[src/rtl/fp_round_pipe.sv]
// Rounding/packing stage behind fp_mul: two-stage valid/ready pipeline that applies the
// IEEE-754 rounding mode, resolves overflow/underflow and produces {NV,DZ,OF,UF,NX}.
package fp_pkg;
  typedef enum logic [1:0] {FP16, FP32, FP64} fp_format_e;

  function automatic int unsigned exp_bits(fp_format_e f);
    case (f)
      FP16:    return 5;
      FP64:    return 11;
      default: return 8;
    endcase
  endfunction

  function automatic int unsigned man_bits(fp_format_e f);
    case (f)
      FP16:    return 10;
      FP64:    return 52;
      default: return 23;
    endcase
  endfunction

  function automatic int unsigned fp_width(fp_format_e f);
    return 1 + exp_bits(f) + man_bits(f);
  endfunction

  // FP32 view of the unrounded bundle; the module port carries the same layout flattened.
  typedef struct packed {
    logic        sign;
    logic [7:0]  exp;
    logic [22:0] mant;
  } fp32_t;

  typedef struct packed {
    fp32_t       u_result;
    logic [1:0]  rs;
    logic        round_en;
    logic        invalid;
    logic [1:0]  exp_cout;
  } uround_res_t;
endpackage

module fp_round_pipe
  import fp_pkg::*;
#(
  parameter fp_format_e FP_FORMAT = FP32,
  localparam int unsigned EW = exp_bits(FP_FORMAT),
  localparam int unsigned MW = man_bits(FP_FORMAT),
  localparam int unsigned FW = 1 + EW + MW,
  localparam int unsigned UW = FW + 6
) (
  input  logic          clk_i,
  input  logic          rst_ni,
  input  logic          flush_i,
  input  logic          valid_i,
  output logic          ready_o,
  input  logic [UW-1:0] urnd_i,
  input  logic [2:0]    rnd_mode_i,
  output logic          valid_o,
  input  logic          ready_i,
  output logic [FW-1:0] result_o,
  output logic [4:0]    fflags_o
);

  typedef struct packed {
    logic          sign;
    logic [EW-1:0] exp;
    logic [MW-1:0] mant;
  } fp_t;

  typedef struct packed {
    fp_t        u_result;
    logic [1:0] rs;
    logic       round_en;
    logic       invalid;
    logic [1:0] exp_cout;
  } urnd_t;

  typedef enum logic [2:0] {RNE = 3'd0, RTZ = 3'd1, RDN = 3'd2, RUP = 3'd3, RMM = 3'd4} rnd_e;

  function automatic rnd_e decode_mode(logic [2:0] m);
    if (m > 3'd4) return RNE;
    return rnd_e'(m);
  endfunction

  urnd_t w_in;
  rnd_e  w_mode;
  logic  w_inc;
  logic  w_s2_adv;

  assign w_in     = urnd_i;
  assign w_mode   = decode_mode(rnd_mode_i);
  assign w_s2_adv = ~valid_o | ready_i;

  always_comb begin
    w_inc = 1'b0;
    case (w_mode)
      RNE:     w_inc = w_in.rs[1] & (w_in.rs[0] | w_in.u_result.mant[0]);
      RTZ:     w_inc = 1'b0;
      RDN:     w_inc = (|w_in.rs) & w_in.u_result.sign;
      RUP:     w_inc = (|w_in.rs) & ~w_in.u_result.sign;
      RMM:     w_inc = w_in.rs[1];
      default: w_inc = 1'b0;
    endcase
  end

  logic       r_s1_v;
  fp_t        r_s1_u;
  logic       r_s1_re;
  logic       r_s1_inv;
  logic [1:0] r_s1_ec;
  rnd_e       r_s1_mode;
  logic       r_s1_inc;
  logic       r_s1_nx;

  assign ready_o = ~r_s1_v | w_s2_adv;

  // While ready_o is high stage 1 either takes a new op or drains into stage 2.
  always_ff @(posedge clk_i or negedge rst_ni) begin
    if (!rst_ni) begin
      r_s1_v    <= 1'b0;
      r_s1_u    <= '0;
      r_s1_re   <= 1'b0;
      r_s1_inv  <= 1'b0;
      r_s1_ec   <= 2'b00;
      r_s1_mode <= RNE;
      r_s1_inc  <= 1'b0;
      r_s1_nx   <= 1'b0;
    end else begin
      if (flush_i) begin
        r_s1_v <= 1'b0;
      end else if (ready_o) begin
        r_s1_v <= valid_i;
      end
      if (valid_i & ready_o) begin
        r_s1_u    <= w_in.u_result;
        r_s1_re   <= w_in.round_en;
        r_s1_inv  <= w_in.invalid;
        r_s1_ec   <= w_in.exp_cout;
        r_s1_mode <= w_mode;
        r_s1_inc  <= w_inc;
        r_s1_nx   <= |w_in.rs;
      end
    end
  end

  logic [EW+MW-1:0] w_sum;
  logic             w_sg;
  logic             w_away;
  logic             w_ovf_pre;
  logic             w_unf;
  logic             w_sum_ovf;
  fp_t              w_res;
  logic             w_of;
  logic             w_uf;
  logic             w_nx;

  assign w_sum     = {r_s1_u.exp, r_s1_u.mant} + (EW+MW)'(r_s1_inc);
  assign w_sg      = r_s1_u.sign;
  assign w_away    = ((r_s1_mode == RUP) & ~w_sg) | ((r_s1_mode == RDN) & w_sg);
  assign w_ovf_pre = (r_s1_ec == 2'b01) | (&r_s1_u.exp);
  assign w_unf     = r_s1_ec[1];
  assign w_sum_ovf = &w_sum[EW+MW-1:MW];

  // Explicit overflow from the multiplier wins, then negative exponent, then rounding carry-out.
  always_comb begin
    w_res = r_s1_u;
    w_of  = 1'b0;
    w_uf  = 1'b0;
    w_nx  = 1'b0;
    if (r_s1_re) begin
      if (w_ovf_pre | (~w_unf & w_sum_ovf)) begin
        w_of = 1'b1;
        w_nx = 1'b1;
        if ((r_s1_mode == RNE) | (r_s1_mode == RMM) | w_away) begin
          w_res.exp  = '1;
          w_res.mant = '0;
        end else begin
          w_res.exp  = {{(EW-1){1'b1}}, 1'b0};
          w_res.mant = '1;
        end
      end else if (w_unf) begin
        w_uf       = 1'b1;
        w_nx       = 1'b1;
        w_res.exp  = '0;
        w_res.mant = MW'(w_away);
      end else begin
        w_res.exp  = w_sum[EW+MW-1:MW];
        w_res.mant = w_sum[MW-1:0];
        w_nx       = r_s1_nx;
        w_uf       = r_s1_nx & ~(|w_sum[EW+MW-1:MW]);
      end
    end
  end

  always_ff @(posedge clk_i or negedge rst_ni) begin
    if (!rst_ni) begin
      valid_o  <= 1'b0;
      result_o <= '0;
      fflags_o <= '0;
    end else begin
      if (flush_i) begin
        valid_o <= 1'b0;
      end else if (w_s2_adv) begin
        valid_o <= r_s1_v;
      end
      if (w_s2_adv & r_s1_v) begin
        result_o <= w_res;
        fflags_o <= {r_s1_inv, 1'b0, w_of, w_uf, w_nx};
      end
    end
  end

endmodule

[config.mk]
export PLATFORM = ihp-sg13g2
export DESIGN_NAME = fp_round_pipe
export DESIGN_NICKNAME = d
export VERILOG_FILES = /design/src/rtl/fp_round_pipe.sv
export SDC_FILE = /design/constraint.sdc
export NUM_CORES = 1
export LEC_CHECK = 0
export BUFFER_PORTS_ARGS = -buffer_cell sg13g2_buf_2
export CORE_MARGIN = 20
export CORE_UTILIZATION = 51
export DETAILED_ROUTE_END_ITERATION = 6
export PLACE_DENSITY = 0.78
export SYNTH_ARGS = -nofsm -noshare
export SYNTH_HDL_FRONTEND = slang
export SYNTH_SLANG_ARGS = --single-unit
[constraint.sdc]
create_clock -name clk_i -period 1.5 [get_ports clk_i]
set_input_delay 0.075 -clock clk_i [delete_from_list [all_inputs] [get_ports clk_i]]
set_output_delay 0.075 -clock clk_i [all_outputs]
set_load 0.05 [all_outputs]
Yosys cells after proc, flatten, opt, wreduce, memory -nomap -nowiden --
Index checks and enable logic that the tools add are counted.
Word-level totals: latch bits 0, output and inout bits 39, memories kept 0, input bits 46, RAM bits 0, bits in registers 79, ROM bits 0, logic and storage cells 73
Operators by class: reductions and logical operators 8, bitwise gates (word level) 23, order comparisons 1, div/mod/pow operators 0, multipliers 0, $add $sub $neg 1, muxes and demuxes 20, shift operators 0, eq/ne operators 7
Operator list (count):
- 2-to-1 mux 31 bit | 3
- adder 31 x 1 -> 31 bit | 1
- 2-to-1 mux 24 bit | 1
- AND reduction 8 bit | 2
- 2-to-1 mux 1 bit | 13
- equality test 3 x 2 -> 1 bit, second input constant | 4
- AND 1 bit | 9
- OR 1 bit | 8
- OR reduction 8 bit | 1
- equality test 3 bit, second input constant | 2
- logical NOT 3 bit | 2
- 2-to-1 mux 3 bit | 2
- inverter 1 bit | 6
- case mux 1 bit (4 select lines) | 1
- nonzero test 2 bit | 2
- greater-than comparator 3 bit, second input constant | 1
- equality test 2 x 1 -> 1 bit, second input constant | 1
- OR reduction 2 bit | 1

Longest topological paths before layout --
Gate-level depths: netlist of the first run.
depth in word-level cells 7, gate-level depth with buffers 11, mapped depth without buffers 6

Least setup slack after synthesis of the first run --
OpenSTA, ideal clock, no wires.
path kind register -> register, start point register valid_o, end point register r_s1_re, clock period less this slack 1.503 ns, cell stages (with the launch flop) 7, arrival time 1.381 ns, library setup time 0.122 ns, path slack -0.003 ns, buffers on the path 2, cells stage by stage dfrbpq_1 nand2b_1 or2_1 nand2_1 buf_1 buf_1 mux2_1
Between the ends: longest elaborated chain between the ends 4
RTL lines:
- start: declaration | RTL line 58 | output logic valid_o,
- start signal: assignment | RTL line 204 | valid_o <= r_s1_v;
- inverter 1 bit | RTL line 92 | assign w_s2_adv = ~valid_o | ready_i;
- OR 1 bit | RTL line 92
- OR 1 bit | RTL line 115 | assign ready_o = ~r_s1_v | w_s2_adv;
- via ready_o | RTL line 55 | output logic ready_o,
- AND 1 bit | RTL line 134 | if (valid_i & ready_o) begin
- end signal: assignment | RTL line 136 | r_s1_re <= w_in.round_en;
- end: declaration | RTL line 108 | logic r_s1_re;
The timed path passes the listed nets, and every way through them passes these cells. A chain may end at the register's enable or synchronous reset.

Final worst setup path of the first run --
start point register r_s1_u[20] in the netlist's numbering, end point register result_o[7]
Between the ends: longest elaborated chain between the ends 6
RTL lines:
- start: declaration | RTL line 107 | fp_t r_s1_u;
- start signal: assignment | RTL line 135 | r_s1_u <= w_in.u_result;
- adder 31 x 1 -> 31 bit | RTL line 157 | assign w_sum = {r_s1_u.exp, r_s1_u.mant} + (EW+MW)'(r_s1_inc);
- AND reduction 8 bit | RTL line 162 | assign w_sum_ovf = &w_sum[EW+MW-1:MW];
- AND 1 bit | RTL line 171 | if (w_ovf_pre | (~w_unf & w_sum_ovf)) begin
- OR 1 bit | RTL line 171
- 2-to-1 mux 31 bit | RTL line 171
- 2-to-1 mux 31 bit | RTL line 170 | if (r_s1_re) begin
- end signal: assignment | RTL line 207 | result_o <= w_res;
- end: declaration | RTL line 60 | output logic [FW-1:0] result_o,
Every way passes these cells.

==> impl_metrics.yaml, run 1 <==
status:
  status: "finished with violations"
  failing_checks: "fanout limit, setup timing"
timing:
  report.final.hold_viol_count: 0
  period_needed_ns: 1.53
  setup_slack_ns: -0.0303
  grt_setup_unrepaired: "true"
  final_min_period_over_clock_period_pct: 102
  drv_fanout: 1
  max_freq_mhz: 653
  finalSetupViolCount: 5
  tns_ns: -0.0995
  hold-worst-slack_ns: 0.0311
  worst_clock_skew_ns: 0.0104
  maxSlewViolCount: 0
  slew-limit-headroom_pct: 88.5
  worst_pin_slew_ns: 0.288
route:
  route.vias.total: 4527
  post_drt_wl_per_cell_um: 28.1
  drc_marker_count_from_the_first_detailed_route_iteration: 428
  ant_nets: 0
  viasPerCell: 6.49
  drt-pass1-iter-count: 5
  postRouteWirelength_um: 19600
  drc: 0
worst_setup_path:
  critPathArrivalTime_ns: 1.71
  worstPathMaxFanout: 3
  r2r_cells: 9
  worst_reg2reg_endpoint: "result_o[7]"
  timing_worst_setup_path_type: "flop to flop"
  worst_ep_required_time_ns: 1.68
  slack_of_the_worst_reg_to_reg_path_ns: -0.03
  type_of_origin_of_the_critical_path: "flop"
  r2r_start: "r_s1_u[20]"
  worstSetupEndpointType: "flop"
clock_tree:
  worst_setup_hold_path_clk_slew_ns: 0.03
  clock-root-buffer: "buf_4"
  htree_levels: 4
  sinks_on_the_clock_net: 79
  tritoncts_clock_tree: "done"
  cts_made_buffers: 17
  insertion_delay_ns: 0.35
  clock_path_buffers: 2
grt:
  grt_antenna_before_repair: 0
  grt_overflow: 0
  first_global_vias: 4412
  grt_first_pass_wirelength_um: 29600
  largest_net_degree_at_the_start_of_global_routing: 17
  grt_usage_pct: 9.38
placement:
  placedCellCount: 616
  gpl.final_weighted_congestion: 0.525
  preCtsSetupSlack_ns: -0.0356
  hpwl_after_detailed_placement_um: 14400
  portBuffers: 83
floorplanning:
  core-area_mm2: 0.0152
  fp.dieArea_mm2: 0.0274
  chipHeight_um: 166
  num_io_pins: 85
  floorplan.tapcells: 0
  die_x_um: 166
  fp-row-count: 32
  start_util_pct: 53.1
power:
  cellInternalPower_mw: 4.58
  power_mw: 6.14
  total_leakage_power_nw: 375
  power.switching_fraction_pct: 25.4
  switching_power_mw: 1.56
  cellPowerDensity_mw_per_mm2: 583
  comb_power_share_pct: 23.2
  power_frac_seq_pct: 54.8
  vdd_drop_max_mv: 11.5
  power.share.clock_pct: 22.0
synthesis:
  yosys-top-cells-area: "dfrbpq_1 (48%), mux2_1 (9.2%), o21ai_1 (6.8%), nand2_1 (4.2%), nor2_1 (3.2%)"
  synth_seq_area_share_pct: 48.1
  synth_top_area_share_pct: 48.1
  syn_std_cell_area_mm2: 0.00805
  post_synth_num_cell_types: 32
  ys_dominant_reg_cell: "dfrbpq_1"
  synth.ff_latch_count: 79
  yosys.area.top_type: "dfrbpq_1"
  gate_count_after_technology_mapping: 486
  synth_fp_nets: 532
  syn_area_per_cell_um2: 16.6
  synth.yosys.warnings: 1
hold_path:
  timing.hold.worst_path_depth: 4
  hold_path.startpoint: "rnd_mode_i[2]"
  worstHoldEndpoint: "r_s1_mode[2]"
  min-delay-path-class: "input port to flop"
final_layout:
  area.sequential_mm2: 0.00387
  antenna-diode-count: 0
  multiInputGateArea_mm2: 0.00368
  nFillCells: 686
  layout.cells.non_filler: 698
  fin_nets: 745
  area.growth.synth_to_final_pct: 30.7
  post_route_cells_drive_above_1_share_pct: 19.5
job:
  max_cap_violation_count: 0
==> worst max-delay path by stage <==
stage                           from      endpoint  slack [ns]
after floorplan              valid_o       r_s1_re      -0.003
after detailed placement  r_s1_u[21]  result_o[17]       -0.04
final                     r_s1_u[20]   result_o[7]       -0.03
after global placement    r_s1_u[21]   result_o[4]       -0.01
after global routing      r_s1_u[20]  result_o[11]       -0.12
after CTS                 r_s1_u[21]   result_o[2]       0.007
==> power groups by stage <==
stage	Clock, mW	Sequential (mW)	Combinational, mW
after floorplan	0	3.72	0.514
after global placement	0	3.38	1.28
after detailed placement	0	3.39	1.29
after CTS	1.36	3.37	1.37
after global routing	1.44	3.39	1.52
final	1.35	3.37	1.42
==> layout by cell type, fill, tap and decap left out, types with 2 or more instances in the layout <==
master | synthesis | final
a22oi_1 | 9 | 9
a221oi_1 | 11 | 11
dlygate4sd3_1 | 0 | 46
nand2_1 | 47 | 47
xor2_1 | 7 | 7
buf_8 | 1 | 22
a21oi_1 | 26 | 23
or2_1 | 7 | 7
xnor2_1 | 4 | 4
and2_1 | 8 | 8
nand3_1 | 14 | 14
o21ai_1 | 60 | 60
dfrbpq_2 | 0 | 2
buf_4 | 1 | 5
a21oi_2 | 0 | 3
buf_1 | 32 | 87
inv_1 | 15 | 16
a21o_1 | 17 | 17
dfrbpq_1 | 79 | 77
and4_1 | 2 | 2
nand2b_1 | 4 | 4
nor4_1 | 9 | 9
nor3_1 | 10 | 9
buf_2 | 13 | 99
and3_2 | 0 | 2
mux2_1 | 41 | 41
or3_1 | 2 | 2
nand4_1 | 10 | 10
and3_1 | 15 | 13
nor2_1 | 36 | 36
==> cells in the mapped netlist, drive strengths merged, types with 10 or more instances <==
cell and n:
dfrbpq 79, o21ai 60, buf 48, nand2 47
mux2 41, nor2 37, a21oi 26, a21o 17
and3 15, inv 15, nand3 14, a221oi 11
nand4 10, nor3 10, nor4 10
==> metal layers <==
metal / share of wire [%] / wire [um] / track usage, % / up-vias
Metal5: 0.056 / 11 / 0 / -
Metal4: 6.8 / 1330 / 0.0815 / 4
Metal3: 43 / 8420 / 14.2 / 256
Metal2: 50 / 9860 / 24.5 / 2063
Metal1: - / - / - / 2204
==> cell type report <==
type / instances / area share (%)
tie: 1 / 0.0690
clock inverter: 1 / 0.0517
clock buffer: 17 / 3.72
inverter: 15 / 0.776
multi-input combinational: 343 / 35.0
sequential: 79 / 36.8
timing repair buffer: 242 / 23.6
==> per-stage QoR <==
step	util [%]	cell area (um2)
2_1_floorplan	-	8050
3_3_place_gp	60.3	9140
3_5_place_dp	60.3	9140
4_1_cts	68.1	10300
5_1_grt	69.4	10500
6_report	69.4	10500
==> repair_timing <==
action,in CTS,in global routing
hold endpoints to repair,47,0
setup buffers,3,16
gates resized for setup,3,18
endpoints found under the setup margin,8,32
hold buffers,46,0
pin swaps,3,27
==> flip-flops by register name (all words and copies together) (netlist names) <==
register   count
r_s1_u        31
r_s1_ec        2
r_s1_mode      3
fflags_o       4
r_s1_nx        1
result_o      32
r_s1_inv       1
r_s1_inc       1
r_s1_re        1
valid_o        1
w_sg           1
r_s1_v         1
==> logic make-up (layout without fill, tap and decap cells) <==
group / Yosys count / in the layout / synth area share, %
multiplexers: 41 / 41 / 9.24
XOR/XNOR: 11 / 11 / 1.98
AND/OR/NAND/NOR: 168 / 168 / 18.6
other: 1 / 1 / 0.0902
AO/OA/AOI/OAI: 123 / 123 / 15.6
buffers and inverters: 63 / 275 / 6.40
flip-flops: 79 / 79 / 48.1
==> worst max-delay path: stages (launching register included) <==
cell      delay (ns)
dfrbpq_1        0.18
nand4_1         0.15
buf_2           0.13
nor4_2          0.13
nand3_1         0.15
a22oi_1         0.16
buf_1           0.12
nor2_2          0.05
buf_2           0.10
a221oi_1        0.19
Note: power is estimated with default switching activity, not from simulation.
==> inputs of run 2 (changes only) <==
--- a/config.mk
+++ b/config.mk
@@ -5,6 +5,7 @@
 export SDC_FILE = /design/constraint.sdc
 export NUM_CORES = 1
 export LEC_CHECK = 0
+export ABC_AREA = 1
 export BUFFER_PORTS_ARGS = -buffer_cell sg13g2_buf_2
 export CORE_MARGIN = 20
 export CORE_UTILIZATION = 51
==> impl_metrics.yaml, run 2 <==
status:
  status: "finished with violations"
  failing_checks: "fanout limit, setup timing"
clock_tree:
  insertion_delay_ns: 0.34
  sinks_on_the_clock_net: 79
  clock-root-buffer: "buf_4"
  worst_setup_hold_path_clk_slew_ns: 0.04
  htree_levels: 4
  cts_made_buffers: 17
  tritoncts_clock_tree: "done"
  clock_path_buffers: 2
worst_setup_path:
  worstSetupEndpointType: "flop"
  worst_ep_required_time_ns: 1.71
  type_of_origin_of_the_critical_path: "flop"
  worstPathMaxFanout: 8
  timing_worst_setup_path_type: "flop to flop"
  critPathArrivalTime_ns: 2.57
  r2r_cells: 19
final_layout:
  regMostFlops: "result_o"
  area.growth.synth_to_final_pct: 44.5
  number_of_flip_flops_in_the_largest_register: 32
  nFillCells: 609
  fin_nets: 913
  registers_with_the_most_flip_flops: "result_o x32, r_s1_u x31, fflags_o x4"
  layout_commonest_cell: "buf_1"
  layout_common_cells: "buf_1 (183), nand2_1 (102), buf_2 (98), a21oi_1 (76), dfrbpq_1 (76)"
  post_route_cells_drive_above_1_share_pct: 20.3
  antenna-diode-count: 0
  finish.instance_area_mm2: 0.0113
route:
  drc: 0
  postRouteWirelength_um: 21200
  viasPerCell: 5.85
  ant_nets: 0
  post_drt_wl_per_cell_um: 24.1
  drt-pass1-iter-count: 5
  route.vias.total: 5145
  drc_marker_count_from_the_first_detailed_route_iteration: 470
synthesis:
  synth_top_area_share_pct: 49.4
  combinational_family_with_the_most_area_after_synthesis: "simple AND/OR/NAND/NOR gates"
  synth_fp_nets: 603
  synthMostInstantiatedCell: "nand2_1"
  post_synth_mux_area_share_pct: 0.232
  synth.ff_latch_count: 79
  syn_area_per_cell_um2: 14.1
  synth.yosys.warnings: 1
  post_synth_num_cell_types: 25
  ys_dominant_reg_cell: "dfrbpq_1"
  yosys.area.top_type: "dfrbpq_1"
  gate_count_after_technology_mapping: 557
  synth_common_cells: "nand2_1 (139), dfrbpq_1 (79), a21oi_1 (77)"
  syn_std_cell_area_mm2: 0.00783
  synth_seq_area_share_pct: 49.4
  synth_compound_gate_area_share_pct: 12.4
  synth_simple_gate_area_share_pct: 27.7
  synth-xor-area-share_pct: 2.78
  yosys-top-cells-area: "dfrbpq_1 (49%), nand2_1 (13%), a21oi_1 (8.9%), nor2_1 (4.8%), inv_1 (4.0%)"
hold_path:
  min-delay-path-class: "input port to flop"
  timing.hold.worst_path_depth: 5
placement:
  portBuffers: 83
  preCtsSetupSlack_ns: -0.550
  placed_area_mm2: 0.00949
  gpl.final_weighted_congestion: 0.530
  hpwl_after_detailed_placement_um: 14200
timing:
  finalSetupViolCount: 34
  maxSlewViolCount: 0
  drv_fanout: 1
  setup_slack_ns: -0.852
  report.final.hold_viol_count: 0
  final_min_period_over_clock_period_pct: 157
  worst_pin_slew_ns: 0.259
  worst_clock_skew_ns: 0.00666
  slew-limit-headroom_pct: 89.7
  max_freq_mhz: 425
  grt_setup_unrepaired: "true"
  period_needed_ns: 2.35
grt:
  globalRoutemetal2Util_pct: 27.2
  grt_most_used_layer: "Metal2"
  grt_first_pass_wirelength_um: 31900
  groute.layer.metal4.usage_pct: 1.32
  first_global_vias: 4951
  largest_net_degree_at_the_start_of_global_routing: 17
  grt_usage_pct: 10.4
  grtUsagemetal3_pct: 14.9
  grt_antenna_before_repair: 0
  grt_overflow: 0
floorplanning:
  die_x_um: 164
  chipHeight_um: 164
  fp.dieArea_mm2: 0.0269
  core-area_mm2: 0.0149
  num_io_pins: 85
  fp-row-count: 32
  floorplan.tapcells: 0
  start_util_pct: 52.5
job:
  max_cap_violation_count: 0
power:
  total_leakage_power_nw: 323
  cellPowerDensity_mw_per_mm2: 551
  power_mw: 6.23
  vdd_drop_max_mv: 16.8
[run 2: through the flow]
step	hold slack [ns]	instances	TNS (ns)	util [%]
5_1_grt	0.00475	879	-31.16	75.8
3_3_place_gp	0.195	750	-14.34	63.6
2_1_floorplan	0.128	557	-12.57	-
3_5_place_dp	0.215	750	-16.84	63.6
6_report	0.0317	879	-26.67	75.8
4_1_cts	0.0123	872	-16.85	74.5
[run 2: final timing paths]
| check | start | end | slack [ns] |
|---|---|---|---|
| worst min register to register | r_s1_inv | r_s1_inv | 0.29 |
| max in group asynchronous | rst_ni | r_s1_u[1] | 0.71 |
| worst min-delay path | urnd_i[4] | r_s1_nx | 0.03 |
| worst max-delay path | r_s1_u[0] | result_o[11] | -0.85 |
| worst max register to register | r_s1_u[0] | result_o[11] | -0.85 |
| min in group asynchronous | rst_ni | r_s1_u[7] | 0.36 |
[run 2: final cells by class]
| class | count | area (um2) | share of cell area, % |
|---|---|---|---|
| multi-input cells | 387 | 3530 | 31.2 |
| tie cells | 1 | 7.26 | 0.0642 |
| clock inverters | 1 | 5.44 | 0.0481 |
| flip-flops and latches | 79 | 3880 | 34.3 |
| inverters | 58 | 318 | 2.81 |
| clock buffers | 30 | 486 | 4.30 |
| repair buffers | 323 | 3080 | 27.3 |
[run 2: worst max-delay path, cell delays in order, from the launching register on]
cell and delay [ns]:
dfrbpq_2 0.20, nand2_2 0.05, nor3_2 0.12, buf_2 0.11, nand4_1 0.10, buf_2 0.13, nor3_2 0.13, nand3_1 0.18
nor3_2 0.20, nand3_1 0.14, nand2_2 0.06, nand2_1 0.08, nor2_2 0.07, nand3_1 0.16, nand2_2 0.07, nand2_2 0.14
buf_8 0.13, nand2_1 0.04, nand2_1 0.06, nand2_1 0.04
[run 2: logic make-up after synthesis]
family                    count (synthesis)
AOI/OAI and AO/OA                       106
DFF                                      79
other                                     1
muxes                                     1
xor gates and xnor gates                 15
buffers and inverters                    90
and+or+nand+nor                         265
[run 2: repair_timing]
action	CTS	global route
setup endpoints to repair	34	34
endpoints found under the hold margin	44	2
setup buffers	48	14
hold buffers	44	1
resized for setup	16	29
pin swaps	9	17
[run 2: per-layer routing]
metal | share of wire, % | vias to the layer above | wire, um
Metal4 | 9.9 | 9 | 2110
Metal5 | 0.29 | - | 62
Metal3 | 39 | 309 | 8370
Metal2 | 50 | 2310 | 10700
Metal1 | - | 2517 | -
[run 2: where the power goes]
group	internal [mW]	switching, mW	total [mW]
Sequential	3.19	0.117	3.31
Clock	0.903	0.575	1.48
Combinational	0.521	0.920	1.44
==> inputs of run 3 (changes only) <==
--- a/config.mk
+++ b/config.mk
@@ -10,7 +10,7 @@
 export CORE_MARGIN = 20
 export CORE_UTILIZATION = 51
 export DETAILED_ROUTE_END_ITERATION = 6
-export PLACE_DENSITY = 0.78
+export PLACE_DENSITY = 0.77
 export SYNTH_ARGS = -nofsm -noshare
 export SYNTH_HDL_FRONTEND = slang
 export SYNTH_SLANG_ARGS = --single-unit
==> impl_metrics.yaml, run 3 (synthesis gave the netlist of run 2 again) <==
status:
  status: "finished with violations"
  failing_checks: "fanout limit, setup timing"
final_layout:
  layout_commonest_cell: "buf_1"
  post_route_cells_drive_above_1_share_pct: 22.9
  registers_with_the_most_flip_flops: "result_o x32, r_s1_u x31, fflags_o x4"
  antenna-diode-count: 0
  number_of_flip_flops_in_the_largest_register: 32
  finish.instance_area_mm2: 0.0112
  area.growth.synth_to_final_pct: 43.3
  layout_common_cells: "buf_1 (151), buf_2 (102), nand2_1 (94), dfrbpq_1 (76), a21oi_1 (73)"
  regMostFlops: "result_o"
  fin_nets: 884
grt:
  largest_net_degree_at_the_start_of_global_routing: 17
  first_global_vias: 4864
  grt_overflow: 0
  grt_antenna_before_repair: 0
  grt_first_pass_wirelength_um: 31100
  grt_usage_pct: 10.1
floorplanning:
  num_io_pins: 85
  floorplan.tapcells: 0
  core-area_mm2: 0.0149
  start_util_pct: 52.5
  chipHeight_um: 164
  die_x_um: 164
  fp-row-count: 32
  fp.dieArea_mm2: 0.0269
hold_path:
  hold_path.startpoint: "rnd_mode_i[1]"
  min-delay-path-class: "input port to flop"
route:
  postRouteWirelength_um: 20100
  drt-pass1-iter-count: 4
  viasPerCell: 5.88
  drc_marker_count_from_the_first_detailed_route_iteration: 352
  post_drt_wl_per_cell_um: 23.6
  ant_nets: 0
  route.vias.total: 5001
  drc: 0
placement:
  portBuffers: 83
  gpl.final_weighted_congestion: 0.522
  placed_area_mm2: 0.00945
  hpwl_after_detailed_placement_um: 14400
timing:
  period_needed_ns: 2.26
  hold-worst-slack_ns: 0.0315
  setup_slack_ns: -0.761
  maxSlewViolCount: 0
  drv_fanout: 1
  worst_clock_skew_ns: 0.00741
  max_freq_mhz: 442
  final_min_period_over_clock_period_pct: 151
  grt_setup_unrepaired: "true"
  report.final.hold_viol_count: 0
  worst_pin_slew_ns: 0.296
  finalSetupViolCount: 34
  slew-limit-headroom_pct: 88.2
clock_tree:
  tritoncts_clock_tree: "done"
  clock_path_buffers: 2
  clock-root-buffer: "buf_4"
  cts_made_buffers: 17
  sinks_on_the_clock_net: 79
  htree_levels: 4
  insertion_delay_ns: 0.34
  worst_setup_hold_path_clk_slew_ns: 0.04
worst_setup_path:
  setup.worst_path.start: "r_s1_inc"
  worstSetupEndpointType: "flop"
  timing_worst_setup_path_type: "flop to flop"
  type_of_origin_of_the_critical_path: "flop"
  worstPathMaxFanout: 5
  worst_ep_required_time_ns: 1.72
  r2r_start: "r_s1_inc"
  critPathArrivalTime_ns: 2.48
power:
  power.share.clock_pct: 23.8
  cellPowerDensity_mw_per_mm2: 557
  power_frac_seq_pct: 52.8
  comb_power_share_pct: 23.4
  vdd_drop_max_mv: 13.4
  switching_power_mw: 1.61
  total_leakage_power_nw: 322
  power.switching_fraction_pct: 25.8
  cellInternalPower_mw: 4.64
job:
  max_cap_violation_count: 0
run 3: changes by cell type in the layout (fill, tap and decap cells not counted), sizes merged:
cell / change
dlygate4sd3: -2
buf: -27
run 3: power groups by stage:
stage / clock, mW / sequential, mW / combinational (mW)
6_report: 1.49 / 3.30 / 1.46
5_1_grt: 1.60 / 3.32 / 1.57
4_1_cts: 1.51 / 3.30 / 1.39
3_5_place_dp: 0 / 3.32 / 1.26
3_3_place_gp: 0 / 3.31 / 1.23
2_1_floorplan: 0 / 3.65 / 0.445
run 3: metal layers:
| metal | global-route usage, % | routed length [um] | vias to the layer above | share of wire [%] |
|---|---|---|---|---|
| Metal1 | - | - | 2459 | - |
| Metal5 | 0 | 0 | - | 0 |
| Metal2 | 26.6 | 10300 | 2274 | 51 |
| Metal4 | 0.652 | 1510 | 0 | 7.5 |
| Metal3 | 14.7 | 8340 | 268 | 41 |
run 3: worst paths after layout:
kind	end	slack, ns	depth (start not counted)
hold / removal	r_s1_mode[1]	0.03	5
setup / recovery	result_o[22]	-0.76	22
max in group asynchronous	r_s1_u[15]	0.67	4
min in group asynchronous	result_o[28]	0.35	2
setup reg to reg	result_o[22]	-0.76	22
hold reg to reg	result_o[16]	0.29	2
run 3: critical path: stages (launching register included):
cell,delay (ns)
dfrbpq_2,0.19
nand2_2,0.06
nor3_2,0.09
buf_2,0.10
nand3_1,0.11
nor3_2,0.13
nand3_1,0.15
nor3_2,0.15
buf_2,0.12
buf_2,0.08
nand3_1,0.06
nand2_1,0.05
nand2_2,0.06
nand2_2,0.04
nor2_1,0.05
nand3_1,0.08
buf_4,0.14
buf_1,0.09
buf_8,0.08
nand4_1,0.15
nand2_2,0.06
nand2_1,0.05
nand2_1,0.04
run 3: area by class of cell:
type	count	area, um2
Clock inverter	1	5.44
Sequential cell	79	3880
Timing Repair Buffer	294	2940
Clock buffer	30	486
Tie cell	1	7.26
Fill cell	648	3700
Inverter	58	319
Multi-Input combinational cell	387	3580
run 3: through the flow:
step / setup TNS, ns / setup slack (ns) / total power [mW] / utilization, % / std cells
after floorplan: -12.57 / -0.447 / 4.10 / - / 557
after global placement: -14.04 / -0.493 / 4.54 / 63.3 / 750
after detailed placement: -16.03 / -0.553 / 4.58 / 63.3 / 750
after CTS: -15.75 / -0.526 / 6.19 / 73.4 / 845
after global routing: -26.09 / -0.842 / 6.49 / 75.2 / 850
final: -22.18 / -0.761 / 6.25 / 75.2 / 850
run 3: repair_timing:
action,CTS,global route
pin swaps,12,24
setup buffers,23,9
resized for setup,29,47
endpoints found under the setup margin,34,34
hold buffers,43,0
endpoints found under the hold margin,42,0
